===== src/rtl/ram_port_arbiter.sv =====
// Two-port round-robin front end for a single-ported synchronous RAM.
// One access in flight at a time; the RAM read latency is absorbed here.
module ram_port_arbiter #(
    parameter int unsigned ADDR_W = 16,
    parameter int unsigned DATA_W = 16,
    parameter int unsigned RD_LAT = 1
) (
    input  logic              clock,
    input  logic              reset,
    input  logic              a_req,
    input  logic              a_we,
    input  logic [ADDR_W-1:0] a_addr,
    input  logic [DATA_W-1:0] a_wdata,
    output logic              a_gnt,
    output logic              a_rvalid,
    output logic [DATA_W-1:0] a_rdata,
    input  logic              b_req,
    input  logic              b_we,
    input  logic [ADDR_W-1:0] b_addr,
    input  logic [DATA_W-1:0] b_wdata,
    output logic              b_gnt,
    output logic              b_rvalid,
    output logic [DATA_W-1:0] b_rdata,
    output logic [ADDR_W-1:0] ram_address,
    output logic [DATA_W-1:0] ram_data,
    output logic              ram_wren,
    input  logic [DATA_W-1:0] ram_q
);

    typedef enum logic [1:0] {
        S_IDLE,
        S_ISSUE,
        S_WAIT
    } state_t;

    localparam logic [1:0] LP_CNT_INIT = 2'(RD_LAT - 1);

    state_t              r_state, w_state_nxt;
    logic                r_last_b, w_last_b_nxt;
    logic                r_win_b, w_win_b_nxt;
    logic                r_we, w_we_nxt;
    logic [1:0]          r_cnt, w_cnt_nxt;
    logic [ADDR_W-1:0]   r_ram_address, w_ram_address_nxt;
    logic [DATA_W-1:0]   r_ram_data, w_ram_data_nxt;
    logic                r_ram_wren, w_ram_wren_nxt;
    logic                r_a_gnt, w_a_gnt_nxt;
    logic                r_b_gnt, w_b_gnt_nxt;
    logic                r_a_rvalid, w_a_rvalid_nxt;
    logic                r_b_rvalid, w_b_rvalid_nxt;
    logic [DATA_W-1:0]   r_a_rdata, w_a_rdata_nxt;
    logic [DATA_W-1:0]   r_b_rdata, w_b_rdata_nxt;
    logic                w_pick_b;

    // With both requesting, the port not granted last wins.
    assign w_pick_b = b_req && (!a_req || !r_last_b);

    always_comb begin
        w_state_nxt       = r_state;
        w_last_b_nxt      = r_last_b;
        w_win_b_nxt       = r_win_b;
        w_we_nxt          = r_we;
        w_cnt_nxt         = r_cnt;
        w_ram_address_nxt = r_ram_address;
        w_ram_data_nxt    = r_ram_data;
        w_ram_wren_nxt    = 1'b0;
        w_a_gnt_nxt       = 1'b0;
        w_b_gnt_nxt       = 1'b0;
        w_a_rvalid_nxt    = 1'b0;
        w_b_rvalid_nxt    = 1'b0;
        w_a_rdata_nxt     = r_a_rdata;
        w_b_rdata_nxt     = r_b_rdata;

        case (r_state)
            S_IDLE: begin
                if (a_req || b_req) begin
                    w_state_nxt       = S_ISSUE;
                    w_last_b_nxt      = w_pick_b;
                    w_win_b_nxt       = w_pick_b;
                    w_we_nxt          = w_pick_b ? b_we : a_we;
                    w_ram_wren_nxt    = w_pick_b ? b_we : a_we;
                    w_ram_address_nxt = w_pick_b ? b_addr : a_addr;
                    w_ram_data_nxt    = w_pick_b ? b_wdata : a_wdata;
                    w_a_gnt_nxt       = !w_pick_b;
                    w_b_gnt_nxt       = w_pick_b;
                end
            end
            S_ISSUE: begin
                if (r_we) begin
                    w_state_nxt = S_IDLE;
                end else begin
                    w_state_nxt = S_WAIT;
                    w_cnt_nxt   = LP_CNT_INIT;
                end
            end
            S_WAIT: begin
                if (r_cnt == 2'd0) begin
                    w_state_nxt = S_IDLE;
                    if (r_win_b) begin
                        w_b_rvalid_nxt = 1'b1;
                        w_b_rdata_nxt  = ram_q;
                    end else begin
                        w_a_rvalid_nxt = 1'b1;
                        w_a_rdata_nxt  = ram_q;
                    end
                end else begin
                    w_cnt_nxt = r_cnt - 2'd1;
                end
            end
            default: begin
                w_state_nxt = S_IDLE;
            end
        endcase
    end

    always_ff @(posedge clock) begin
        if (!reset) begin
            r_state       <= S_IDLE;
            r_last_b      <= 1'b1;
            r_win_b       <= 1'b0;
            r_we          <= 1'b0;
            r_cnt         <= '0;
            r_ram_address <= '0;
            r_ram_data    <= '0;
            r_ram_wren    <= 1'b0;
            r_a_gnt       <= 1'b0;
            r_b_gnt       <= 1'b0;
            r_a_rvalid    <= 1'b0;
            r_b_rvalid    <= 1'b0;
            r_a_rdata     <= '0;
            r_b_rdata     <= '0;
        end else begin
            r_state       <= w_state_nxt;
            r_last_b      <= w_last_b_nxt;
            r_win_b       <= w_win_b_nxt;
            r_we          <= w_we_nxt;
            r_cnt         <= w_cnt_nxt;
            r_ram_address <= w_ram_address_nxt;
            r_ram_data    <= w_ram_data_nxt;
            r_ram_wren    <= w_ram_wren_nxt;
            r_a_gnt       <= w_a_gnt_nxt;
            r_b_gnt       <= w_b_gnt_nxt;
            r_a_rvalid    <= w_a_rvalid_nxt;
            r_b_rvalid    <= w_b_rvalid_nxt;
            r_a_rdata     <= w_a_rdata_nxt;
            r_b_rdata     <= w_b_rdata_nxt;
        end
    end

    assign a_gnt       = r_a_gnt;
    assign b_gnt       = r_b_gnt;
    assign a_rvalid    = r_a_rvalid;
    assign b_rvalid    = r_b_rvalid;
    assign a_rdata     = r_a_rdata;
    assign b_rdata     = r_b_rdata;
    assign ram_address = r_ram_address;
    assign ram_data    = r_ram_data;
    assign ram_wren    = r_ram_wren;

endmodule


===== config.mk =====
export PLATFORM = ihp-sg13g2
export DESIGN_NAME = ram_port_arbiter
export DESIGN_NICKNAME = d
export VERILOG_FILES = /design/src/rtl/ram_port_arbiter.sv
export SDC_FILE = /design/constraint.sdc
export NUM_CORES = 1
export LEC_CHECK = 0
export ABC_AREA = 1
export BUFFER_PORTS_ARGS = -buffer_cell sg13g2_buf_2
export CAP_MARGIN = 15
export CORE_UTILIZATION = 56
export CTS_CLUSTER_DIAMETER = 80
export CTS_CLUSTER_SIZE = 5
export DETAILED_ROUTE_END_ITERATION = 16
export GPL_TIMING_DRIVEN = 1
export PLACE_DENSITY = 0.88
export REMOVE_ABC_BUFFERS = 1
export SYNTH_ARGS = -nofsm -noshare
export SYNTH_HDL_FRONTEND = slang
export SYNTH_SLANG_ARGS = --single-unit

===== constraint.sdc =====
create_clock -name clock -period 1.4 [get_ports clock]
set_input_delay 0.21 -clock clock [delete_from_list [all_inputs] [get_ports clock]]
set_output_delay 0.21 -clock clock [all_outputs]
set_load 0.1 [all_outputs]

==> key figures, run 1 <==
Status
  – Status: complete, but fails checks
  – Failing checks: max-fanout violations

Synthesis
  – Post-synth cell types: 19
  – Yosys top cell area share: 48.90%
  – Synth Cell Area: 7613 sq um
  – Post-synth top cells: nand2_1, dfrbpq_1, nor2_1
  – Top-count cell post-synth: nand2_1
  – YS warnings: 1
  – Register area share after synthesis: 48.90%
  – Synth Flop Type: dfrbpq_1
  – Synth area leader: dfrbpq_1
  – Most area-consuming cells after synthesis: dfrbpq_1, nand2_1, nor2_2
  – Synthesis-stage register bit count: 76
  – Post-synthesis cell count: 532
  – Syn Area/Cell: 14.31 sq um

Timing
  – Final Hold Viols: 0
  – Unrepaired setup endpoints after global routing: false
  – Fin crit share: 85.10%
  – Least-Margin Pin Slew: 0.2746 ns
  – Final setup viols: 0
  – Relative max-transition margin: 89.05%
  – Min cycle time layout: 1.191 ns
  – Clock skew: 0.003234 ns
  – Highest clock rate: 839.4 MHz
  – Pins over their fanout limit: 1
  – Pins Over Slew Limit: 0

Die
  – Well Taps: 0
  – Std-Cell Core Area: 13,170 sq um
  – DIE AREA: 22,980 sq um
  – Row count: 30
  – Initial Util: 57.80%
  – Die W: 151.6 um
  – Ports: 155
  – DIE HEIGHT: 151.6 um

Routing
  – Via count: 4,019
  – Avg WL per Cell: 21.39 um
  – DRC viols: 0
  – Number of DRC markers in iteration 0: 230
  – Post-route ant nets: 0
  – Routed wire length: 17,140 um
  – Drt pass-1 iters: 5
  – Vias per cell: 5.017

Clock network
  – CTS Buf Count: 17
  – Post-CTS sizing: 0
  – Hold-fix buffers, CTS: 0
  – Clock Sinks: 76
  – # Post-CTS Setup Buffers: 0
  – Clock Pin Slew Worst Setup and Hold Paths: 0.03 ns
  – H-Tree Depth: 4
  – Worst skew pair latency: 0.33 ns
  – CTS Buffer Depth: 2
  – Root Buffer: buf_4
  – CTS tree: built

Run
  – Max-cap violations: 0

Worst hold path
  – Hold crit path type: in -> reg
  – WHS Path Cells: 3

Worst setup path
  – Worst Reg-to-Reg Cells: 7
  – Critical path class: reg -> reg
  – Crit end category: flop
  – Max FO, Critical Path: 8
  – CP Launch Type: flop
  – WP data required: 1.60 ns
  – WP data arrival: 1.40 ns

Global route
  – Vias in the first global route: 4,234
  – Largest net degree at the start of global routing: 17
  – Initial antenna violation count: 0
  – Global router's overall resource usage: 10.33%
  – Total grt overflow: 0
  – First-pass GRT wire length: 27,140 um

Power
  – Cell area power density: 594.3 nW/um^2
  – PnR Total Power: 0.005932 W
  – VDD IR max: 8.163 mV
  – Leak pwr: 257.8 nW

Layout
  – Util after Layout: 75.77%
  – Antenna Diode Count: 0
  – Final #Nets: 885
  – Layout area overhead: 31.10%
  – Proportion of layout cells with a drive suffix above 1: 28.34%

Place
  – Final GP Congestion: 0.5920
  – Port-buffer cells: 154
  – Post-DP HPWL: 14,320 um
-- metal layers --
layer   vias to the layer above  wire length [um]  track usage, %
Metal5                        -                 8               0
Metal4                        2               592          0.3549
Metal3                      105              7810           16.41
Metal2                     1725              8724           25.73
Metal1                     2187                 -               -
-- area by class of cell --
| type | count | area [sq um] |
|---|---|---|
| Sequential cell | 76 | 3723 |
| Multi-Input combinational cell | 390 | 3306 |
| Fill cell | 617 | 3192 |
| Timing Repair Buffer | 213 | 1847 |
| Tie cell | 76 | 551.6 |
| Clock buffer | 17 | 391.9 |
| Inverter | 25 | 139.7 |
| Clock inverter | 4 | 21.77 |
-- cells in the final DEF, fill, tap and decap left out, drive strengths merged --
| cell | Yosys | routed |
|---|---|---|
| inv | 25 | 29 |
| o21ai | 1 | 1 |
| nand2b | 32 | 32 |
| buf | 40 | 230 |
| nand4 | 32 | 32 |
| a21oi | 2 | 2 |
| nand3 | 37 | 37 |
| tiehi | 1 | 76 |
| nor2b | 34 | 34 |
| nor2 | 105 | 105 |
| nand2 | 145 | 145 |
| nor3 | 2 | 2 |
| dfrbpq | 76 | 76 |
-- worst paths after layout --
check	startpoint	endpoint	slack, ns
max	r_state[1]	b_rdata[15]	0.21
min reg2reg	r_we	r_we	0.30
min	reset	ram_data[10]	0.12
max reg2reg	r_state[1]	b_rdata[15]	0.21
-- critical path: stages (launching register included) --
cell	delay [ns]
dfrbpq_1	0.21
inv_2	0.04
nor2_2	0.17
nand2_2	0.12
nor2_2	0.19
buf_2	0.20
nor2_1	0.06
nor2_1	0.07
-- registers in the layout, indices dropped and copies added (netlist names) --
name / flops
a_rvalid: 1
ram_address: 16
r_state: 2
a_gnt: 1
b_gnt: 1
b_rvalid: 1
r_last_b: 1
ram_wren: 1
b_rdata: 16
r_win_b: 1
a_rdata: 16
r_we: 1
ram_data: 16
r_cnt: 2
-- through the flow --
step           std cells  hold WS, ns  cell area, sq um  worst slack [ns]  TNS, ns
2_1_floorplan        567       0.2759              7720           -0.4689   -15.94
3_3_place_gp         780       0.2877              9567            0.2831        0
3_5_place_dp         780       0.2964              9567            0.2282        0
4_1_cts              801       0.1080              9981            0.2074        0
5_1_grt              801      0.09976              9981            0.1050        0
6_report             801       0.1218              9981            0.2086        0
-- power by group --
group / total [W] / internal [W] / switching (W)
clock: 0.00142 / 0.000868 / 0.000555
combinational: 0.00130 / 0.000368 / 0.000929
sequential: 0.00321 / 0.00315 / 0.0000640
total: 0.00593 / 0.00438 / 0.00155
-- cells by family after synthesis --
logic type / after synthesis / share of synthesized area [%]
DFF: 76 / 48.90
AOI/OAI and AO/OA: 3 / 0.3575
buffers and inverters: 65 / 7.579
and+or+nand+nor: 387 / 43.06
other: 1 / 0.09533
Power figures use the tool's default switching activity.
==> inputs of run 2 (changes only) <==
ABC_AREA = unset   (was 1)
CORE_UTILIZATION = 55   (was 56)
PLACE_DENSITY = 0.87   (was 0.88)
==> run 2 against run 1 <==
Against the previous run: the flow still finishes with violations (max-fanout violations); total power fell by 4.2%; flip-flop and latch count did not move; critical path depth fell by 3; combinational power fell by 17%; largest cell class unchanged; die area fell by 3.1%; clock skew fell by 0.00093 ns.
==> key figures, run 2 <==
Timing
  – Fin crit share: 88.86% (was 85.10%)
  – Highest clock rate: 803.8 MHz (was 839.4 MHz)
  – Clock skew: 0.002304 ns (was 0.003234 ns)
  – Final Hold Viols: 0 (unchanged)
  – Final setup viols: 0 (unchanged)
  – Pins Over Slew Limit: 0 (unchanged)
  – Setup TNS: 0 ns (unchanged)
  – Final hold slack: 0.06378 ns (was 0.1218 ns)
  – Pins over their fanout limit: 1 (unchanged)
  – Relative max-transition margin: 88.64% (was 89.05%)
  – Unrepaired setup endpoints after global routing: false (unchanged)
  – Min cycle time layout: 1.244 ns (was 1.191 ns)
  – Least-Margin Pin Slew: 0.2849 ns (was 0.2746 ns)

Place
  – Dpl cells: 657 (was 780)
  – Final GP Congestion: 0.5930 (was 0.5920)
  – Port-buffer cells: 154 (unchanged)
  – Post-DP HPWL: 14,460 um (was 14,320 um)

Routing
  – Avg WL per Cell: 25.72 um (was 21.39 um)
  – Via count: 3,876 (was 4,019)
  – Drt pass-1 iters: 4 (was 5)
  – DRC viols: 0 (unchanged)
  – Number of DRC markers in iteration 0: 237 (was 230)
  – Routed wire length: 17,440 um (was 17,140 um)
  – Post-route ant nets: 0 (unchanged)
  – Vias per cell: 5.717 (was 5.017)

Power
  – VDD IR max: 4.627 mV (was 8.163 mV)
  – PnR Total Power: 0.005680 W (was 0.005932 W)
  – NetSw: 0.001399 W (was 0.001548 W)
  – Sequential share of power: 55.8% (was 54.1%)
  – Leak pwr: 237.3 nW (was 257.8 nW)
  – Part of the power in the clock network: 25.2% (was 24.0%)
  – Cell area power density: 584.0 nW/um^2 (was 594.3 nW/um^2)
  – Share of power burned in combinational logic: 19.0% (was 21.9%)
  – Sw frac: 24.63% (was 26.09%)
  – Internal Power: 0.004281 W (was 0.004384 W)

Worst setup path
  – WP data arrival: 1.42 ns (was 1.40 ns)
  – Reg2Reg Launch Point: r_state[1] (unchanged)
  – Register-to-register setup slack: 0.16 ns (was 0.21 ns)
  – Critical path class: reg -> reg (unchanged)
  – Max stage delay cell, worst path: nand2b_1 (was dfrbpq_1)
  – Worst Reg-to-Reg Cells: 4 (was 7)
  – WP data required: 1.58 ns (was 1.60 ns)
  – Max FO, Critical Path: 8 (unchanged)
  – Crit end category: flop (unchanged)
  – Critical path cell sequence: nor2_1 -> nand2b_1 -> buf_1 -> a221oi_1 (was inv_2 -> nor2_2 -> nand2_2 -> nor2_2 -> buf_2 -> nor2_1 -> nor2_1)
  – CP Launch Type: flop (unchanged)
  – R2R Path End: ram_address[15] (was b_rdata[15])
  – Largest stage delay, worst path: 0.25 ns (was 0.21 ns)

Layout
  – Final #Nets: 762 (was 885)
  – Layout area overhead: 35.48% (was 31.10%)
  – Commonest non-fill, non-tap cell in the layout: buf_2 (unchanged)
  – Proportion of layout cells with a drive suffix above 1: 28.17% (was 28.34%)
  – Fin cells: 678 (was 801)
  – Most frequent cells in the layout: buf_2, and2_1, dfrbpq_1, tiehi, a221oi_1 (was buf_2, nand2_1, dfrbpq_1, tiehi, nor2_1)
  – Antenna Diode Count: 0 (unchanged)

Synthesis
  – YS warnings: 1 (unchanged)
  – Post-synth top cells: and2_1, dfrbpq_1, a221oi_1 (was nand2_1, dfrbpq_1, nor2_1)
  – Synth area leader: dfrbpq_1 (unchanged)
  – Register area share after synthesis: 51.86% (was 48.90%)
  – Most area-consuming cells after synthesis: dfrbpq_1, a221oi_1, and2_1 (was dfrbpq_1, nand2_1, nor2_2)
  – Yosys top cell area share: 51.86% (was 48.90%)
  – Synth Flop Type: dfrbpq_1 (unchanged)
  – Synthesis-stage register bit count: 76 (unchanged)
  – Synth Cell Area: 7180 sq um (was 7613 sq um)
  – Syn Area/Cell: 17.82 sq um (was 14.31 sq um)
  – Post-synth cell types: 23 (was 19)
  – Top-count cell post-synth: and2_1 (was nand2_1)
  – Post-synthesis cell count: 403 (was 532)

Status
  – Failing checks: max-fanout violations (unchanged)
  – Status: complete, but fails checks (unchanged)

Worst hold path
  – Hold crit path type: in -> reg (unchanged)
  – WHS Path Cells: 3 (unchanged)
  – Hold Startpoint: a_wdata[4] (was reset)
  – Hold Path End: ram_data[4] (was ram_data[10])

Clock network
  – Worst skew pair latency: 0.33 ns (about the same)
  – Root Buffer: buf_4 (unchanged)
  – Hold-fix buffers, CTS: 0 (unchanged)
  – H-Tree Depth: 4 (unchanged)
  – Clock Sinks: 76 (unchanged)
  – CTS Buf Count: 17 (unchanged)
  – CTS tree: built (unchanged)
  – Clock Pin Slew Worst Setup and Hold Paths: 0.03 ns (about the same)
  – Post-CTS sizing: 0 (unchanged)
  – # Post-CTS Setup Buffers: 0 (unchanged)
  – CTS Buffer Depth: 2 (unchanged)

Die
  – Die W: 149.3 um (was 151.6 um)
  – Row count: 29 (was 30)
  – Initial Util: 57.57% (was 57.80%)
  – DIE AREA: 22,280 sq um (was 22,980 sq um)
  – DIE HEIGHT: 149.3 um (was 151.6 um)
  – Std-Cell Core Area: 12,470 sq um (was 13,170 sq um)
  – Well Taps: 0 (unchanged)
  – Ports: 155 (unchanged)

Global route
  – Largest net degree at the start of global routing: 17 (unchanged)
  – Global router's overall resource usage: 10.64% (was 10.33%)
  – Vias in the first global route: 3,996 (was 4,234)
  – Total grt overflow: 0 (unchanged)
  – Initial antenna violation count: 0 (unchanged)
  – First-pass GRT wire length: 26,600 um (was 27,140 um)

Run
  – Max-cap violations: 0 (unchanged)
-- run 2: power groups by stage --
stage	Combinational [W]	Clock (W)	Sequential, W
floorplan	0.000291	0	0.00362
global placement	0.00105	0	0.00319
detailed placement	0.00107	0	0.00320
CTS	0.00107	0.00146	0.00317
global route	0.00115	0.00154	0.00318
finish	0.00108	0.00143	0.00317
-- run 2: worst max path at each step --
stage,start,end,slack [ns],cells after the start
2_1_floorplan,r_state[0],b_rdata[0],-0.05,3
3_5_place_dp,r_state[1],ram_address[15],0.19,4
5_1_grt,r_state[1],ram_address[15],0.08,4
4_1_cts,r_state[1],ram_address[15],0.17,4
3_3_place_gp,a_req,ram_address[15],0.24,6
6_report,r_state[1],ram_address[15],0.16,4
-- run 2: cells by family (layout without fill, tap and decap cells) --
kind of cell / after synthesis / in the layout / synth area share [%]
compound gates: 111 / 111 / 19.21
other cells: 1 / 76 / 0.1011
buf+inv: 81 / 281 / 7.582
simple gates: 102 / 102 / 12.99
flops: 76 / 76 / 51.86
mux: 32 / 32 / 8.264
-- run 2: critical path, delay by kind of cell (launching register included) --
family,cells,cell delay [ns]
AND/OR/NAND/NOR,2,0.45
AO/OA/AOI/OAI,1,0.20
buffers and inverters,1,0.20
flip-flops,1,0.24
-- run 2: metal layers --
| layer | vias up | part of all wire, % | wire length [um] | global-route usage (%) |
|---|---|---|---|---|
| Metal1 | 1973 | - | - | - |
| Metal2 | 1758 | 48 | 8356 | 25.27 |
| Metal3 | 143 | 49 | 8469 | 18.03 |
| Metal4 | 2 | 3.4 | 592 | 0 |
| Metal5 | - | 0.098 | 17 | 0 |
-- run 2: metrics by stage --
step / worst slack (ns) / instance area [sq um] / util (%)
final: 0.1559 / 9727 / 78.00
after detailed placement: 0.1896 / 9313 / 74.68
after CTS: 0.1703 / 9727 / 78.00
after global placement: 0.2351 / 9306 / 74.63
after global routing: 0.07567 / 9727 / 78.00
after floorplan: -0.05241 / 7392 / -
-- run 2: cell type report --
cell class / instances / area [sq um]
clock buffers: 17 / 391.9
inverters: 39 / 212.3
fillers: 532 / 2743
clock inverters: 4 / 21.77
flip-flops and latches: 76 / 3723
repair buffers: 221 / 1921
multi-input cells: 245 / 2905
tie cells: 76 / 551.6
==> inputs of run 3 (changes only) <==
BUFFER_PORTS_ARGS = -buffer_cell sg13g2_buf_1   (was -buffer_cell sg13g2_buf_2)
==> run 3 against run 2 <==
Against the previous run: the run still ends with max-fanout violations unresolved; die area is the same; global-route usage about the same; clock-buffer cell count unchanged; setup slack gained 0.017 ns; register-to-register slack improved by 0.02 ns; hold slack worse by 0.0016 ns; critical endpoint is now b_rdata[0].
==> key figures, run 3 (synthesized netlist as in run 2, its figures left out) <==
Status
  – Status: complete, but fails checks (unchanged)
  – Failing checks: max-fanout violations (unchanged)

Place
  – Final GP Congestion: 0.5899 (was 0.5930)
  – Dpl cells: 662 (was 657)
  – Post-DP HPWL: 14,190 um (was 14,460 um)
  – DP Area: 9099 sq um (was 9313 sq um)
  – Port-buffer cells: 154 (unchanged)

Clock network
  – Clock Sinks: 76 (unchanged)
  – Root Buffer: buf_4 (unchanged)
  – # Post-CTS Setup Buffers: 0 (unchanged)
  – Worst skew pair latency: 0.33 ns (about the same)
  – CTS Buffer Depth: 2 (unchanged)
  – Hold-fix buffers, CTS: 0 (unchanged)
  – CTS tree: built (unchanged)
  – H-Tree Depth: 4 (unchanged)
  – Clock Pin Slew Worst Setup and Hold Paths: 0.03 ns (about the same)
  – Post-CTS sizing: 0 (unchanged)
  – CTS Buf Count: 17 (unchanged)

Timing
  – Least-Margin Pin Slew: 0.4543 ns (was 0.2849 ns)
  – Clock skew: 0.003499 ns (was 0.002304 ns)
  – Unrepaired setup endpoints after global routing: false (unchanged)
  – Min cycle time layout: 1.227 ns (was 1.244 ns)
  – Highest clock rate: 815.0 MHz (was 803.8 MHz)
  – Relative max-transition margin: 81.88% (was 88.64%)
  – Fin crit share: 87.64% (was 88.86%)
  – Setup TNS: 0 ns (unchanged)
  – Final Hold Viols: 0 (unchanged)
  – Pins over their fanout limit: 1 (unchanged)
  – Final setup viols: 0 (unchanged)
  – Pins Over Slew Limit: 0 (unchanged)
  – Final hold slack: 0.06217 ns (was 0.06378 ns)

Worst setup path
  – Critical path class: reg -> reg (unchanged)
  – WP data required: 1.61 ns (was 1.58 ns)
  – R2R Path End: b_rdata[0] (was ram_address[15])
  – Max FO, Critical Path: 7 (was 8)
  – Reg2Reg Launch Point: r_state[0] (was r_state[1])
  – Crit end category: flop (unchanged)
  – CP Launch Type: flop (unchanged)
  – Critical Path End: b_rdata[0] (was ram_address[15])
  – WP data arrival: 1.44 ns (was 1.42 ns)
  – Critical Path Source: r_state[0] (was r_state[1])
  – Worst Reg-to-Reg Cells: 4 (unchanged)
  – Register-to-register setup slack: 0.17 ns (was 0.16 ns)

Worst hold path
  – Hold crit path type: in -> reg (unchanged)

Routing
  – Routed wire length: 17,260 um (was 17,440 um)
  – WL Metal4: 621 um (was 592 um)
  – DRT Metal2 WL: 8435 um (was 8356 um)
  – Routed wl Metal3: 8179 um (was 8469 um)
  – Top Metal Used: Metal5 (unchanged)
  – Post-route ant nets: 0 (unchanged)
  – Number of DRC markers in iteration 0: 273 (was 237)
  – DRC viols: 0 (unchanged)
  – Vias per cell: 5.742 (was 5.717)
  – Via count: 3,922 (was 3,876)
  – Avg WL per Cell: 25.27 um (was 25.72 um)
  – Drt pass-1 iters: 5 (was 4)

Global route
  – First-pass GRT wire length: 26,670 um (was 26,600 um)
  – Initial antenna violation count: 0 (unchanged)
  – Global router's overall resource usage: 10.65% (was 10.64%)
  – Total grt overflow: 0 (unchanged)
  – Largest net degree at the start of global routing: 17 (unchanged)
  – Vias in the first global route: 4,121 (was 3,996)

Layout
  – Commonest non-fill, non-tap cell in the layout: buf_1 (was buf_2)
  – Fin cells: 683 (was 678)
  – Most frequent cells in the layout: buf_1, and2_1, dfrbpq_1, tiehi, a221oi_1 (was buf_2, and2_1, dfrbpq_1, tiehi, a221oi_1)
  – Final #Nets: 767 (was 762)
  – Fillers: 535 (was 532)
  – Layout area overhead: 32.50% (was 35.48%)
  – Antenna Diode Count: 0 (unchanged)
  – Post-route cell area: 9513 sq um (was 9727 sq um)
  – Proportion of layout cells with a drive suffix above 1: 5.857% (was 28.17%)

Die
  – DIE AREA: 22,280 sq um (unchanged)
  – Ports: 155 (unchanged)
  – Initial Util: 57.57% (unchanged)
  – Well Taps: 0 (unchanged)
  – DIE HEIGHT: 149.3 um (unchanged)
  – Die W: 149.3 um (unchanged)
  – Row count: 29 (unchanged)
  – Std-Cell Core Area: 12,470 sq um (unchanged)

Power
  – Cell area power density: 592.8 nW/um^2 (was 584.0 nW/um^2)
  – VDD IR max: 16.81 mV (was 4.627 mV)
  – Leak pwr: 245.4 nW (was 237.3 nW)

Run
  – Max-cap violations: 0 (unchanged)
-- run 3: cell count changes in the layout (fill, tap and decap cells not counted), sizes merged --
| cell | change |
|---|---|
| buf | +5 |
-- run 3: worst min path at each step --
stage	to	cells past startpoint	start	slack [ns]
5_1_grt	ram_address[8]	3	a_addr[8]	0.05
4_1_cts	ram_data[9]	3	a_wdata[9]	0.05
2_1_floorplan	r_last_b	1	reset	0.28
6_report	ram_data[9]	3	a_wdata[9]	0.06
3_3_place_gp	ram_data[11]	2	ram_data[11]	0.29
3_5_place_dp	ram_address[3]	2	ram_address[3]	0.30
-- run 3: layer usage --
layer   up-vias  track usage, %
Metal1     1991               -
Metal2     1785           25.73
Metal3      140           17.36
Metal4        6          0.4554
Metal5        -               0
-- run 3: cell type report --
type / instances / area [sq um] / share of cell area [%]
Clock buffer: 17 / 391.9 / 4.120
Sequential cell: 76 / 3723 / 39.14
Tie cell: 76 / 551.6 / 5.798
Inverter: 39 / 212.3 / 2.232
Timing Repair Buffer: 226 / 1707 / 17.95
Multi-Input combinational cell: 245 / 2905 / 30.54
Clock inverter: 4 / 21.77 / 0.2289
-- run 3: per-stage QoR --
step	utilization [%]	setup WS (ns)	power, W
global placement	72.97	0.2559	0.004192
CTS	76.28	0.1686	0.005654
finish	76.28	0.1730	0.005639
detailed placement	72.97	0.2064	0.004221
floorplan	-	-0.05241	0.003913
global route	76.28	0.09456	0.005843
-- run 3: worst max-delay path: stages, from the launching register on --
cell      delay (ns)
dfrbpq_1        0.22
nor2_1          0.14
nand4_1         0.33
buf_1           0.24
mux2_1          0.18
-- run 3: where the power goes --
part	switching, W	internal (W)
Sequential	0.0000528	0.00311
Combinational	0.000782	0.000254
Clock	0.000569	0.000869
Total	0.00140	0.00424
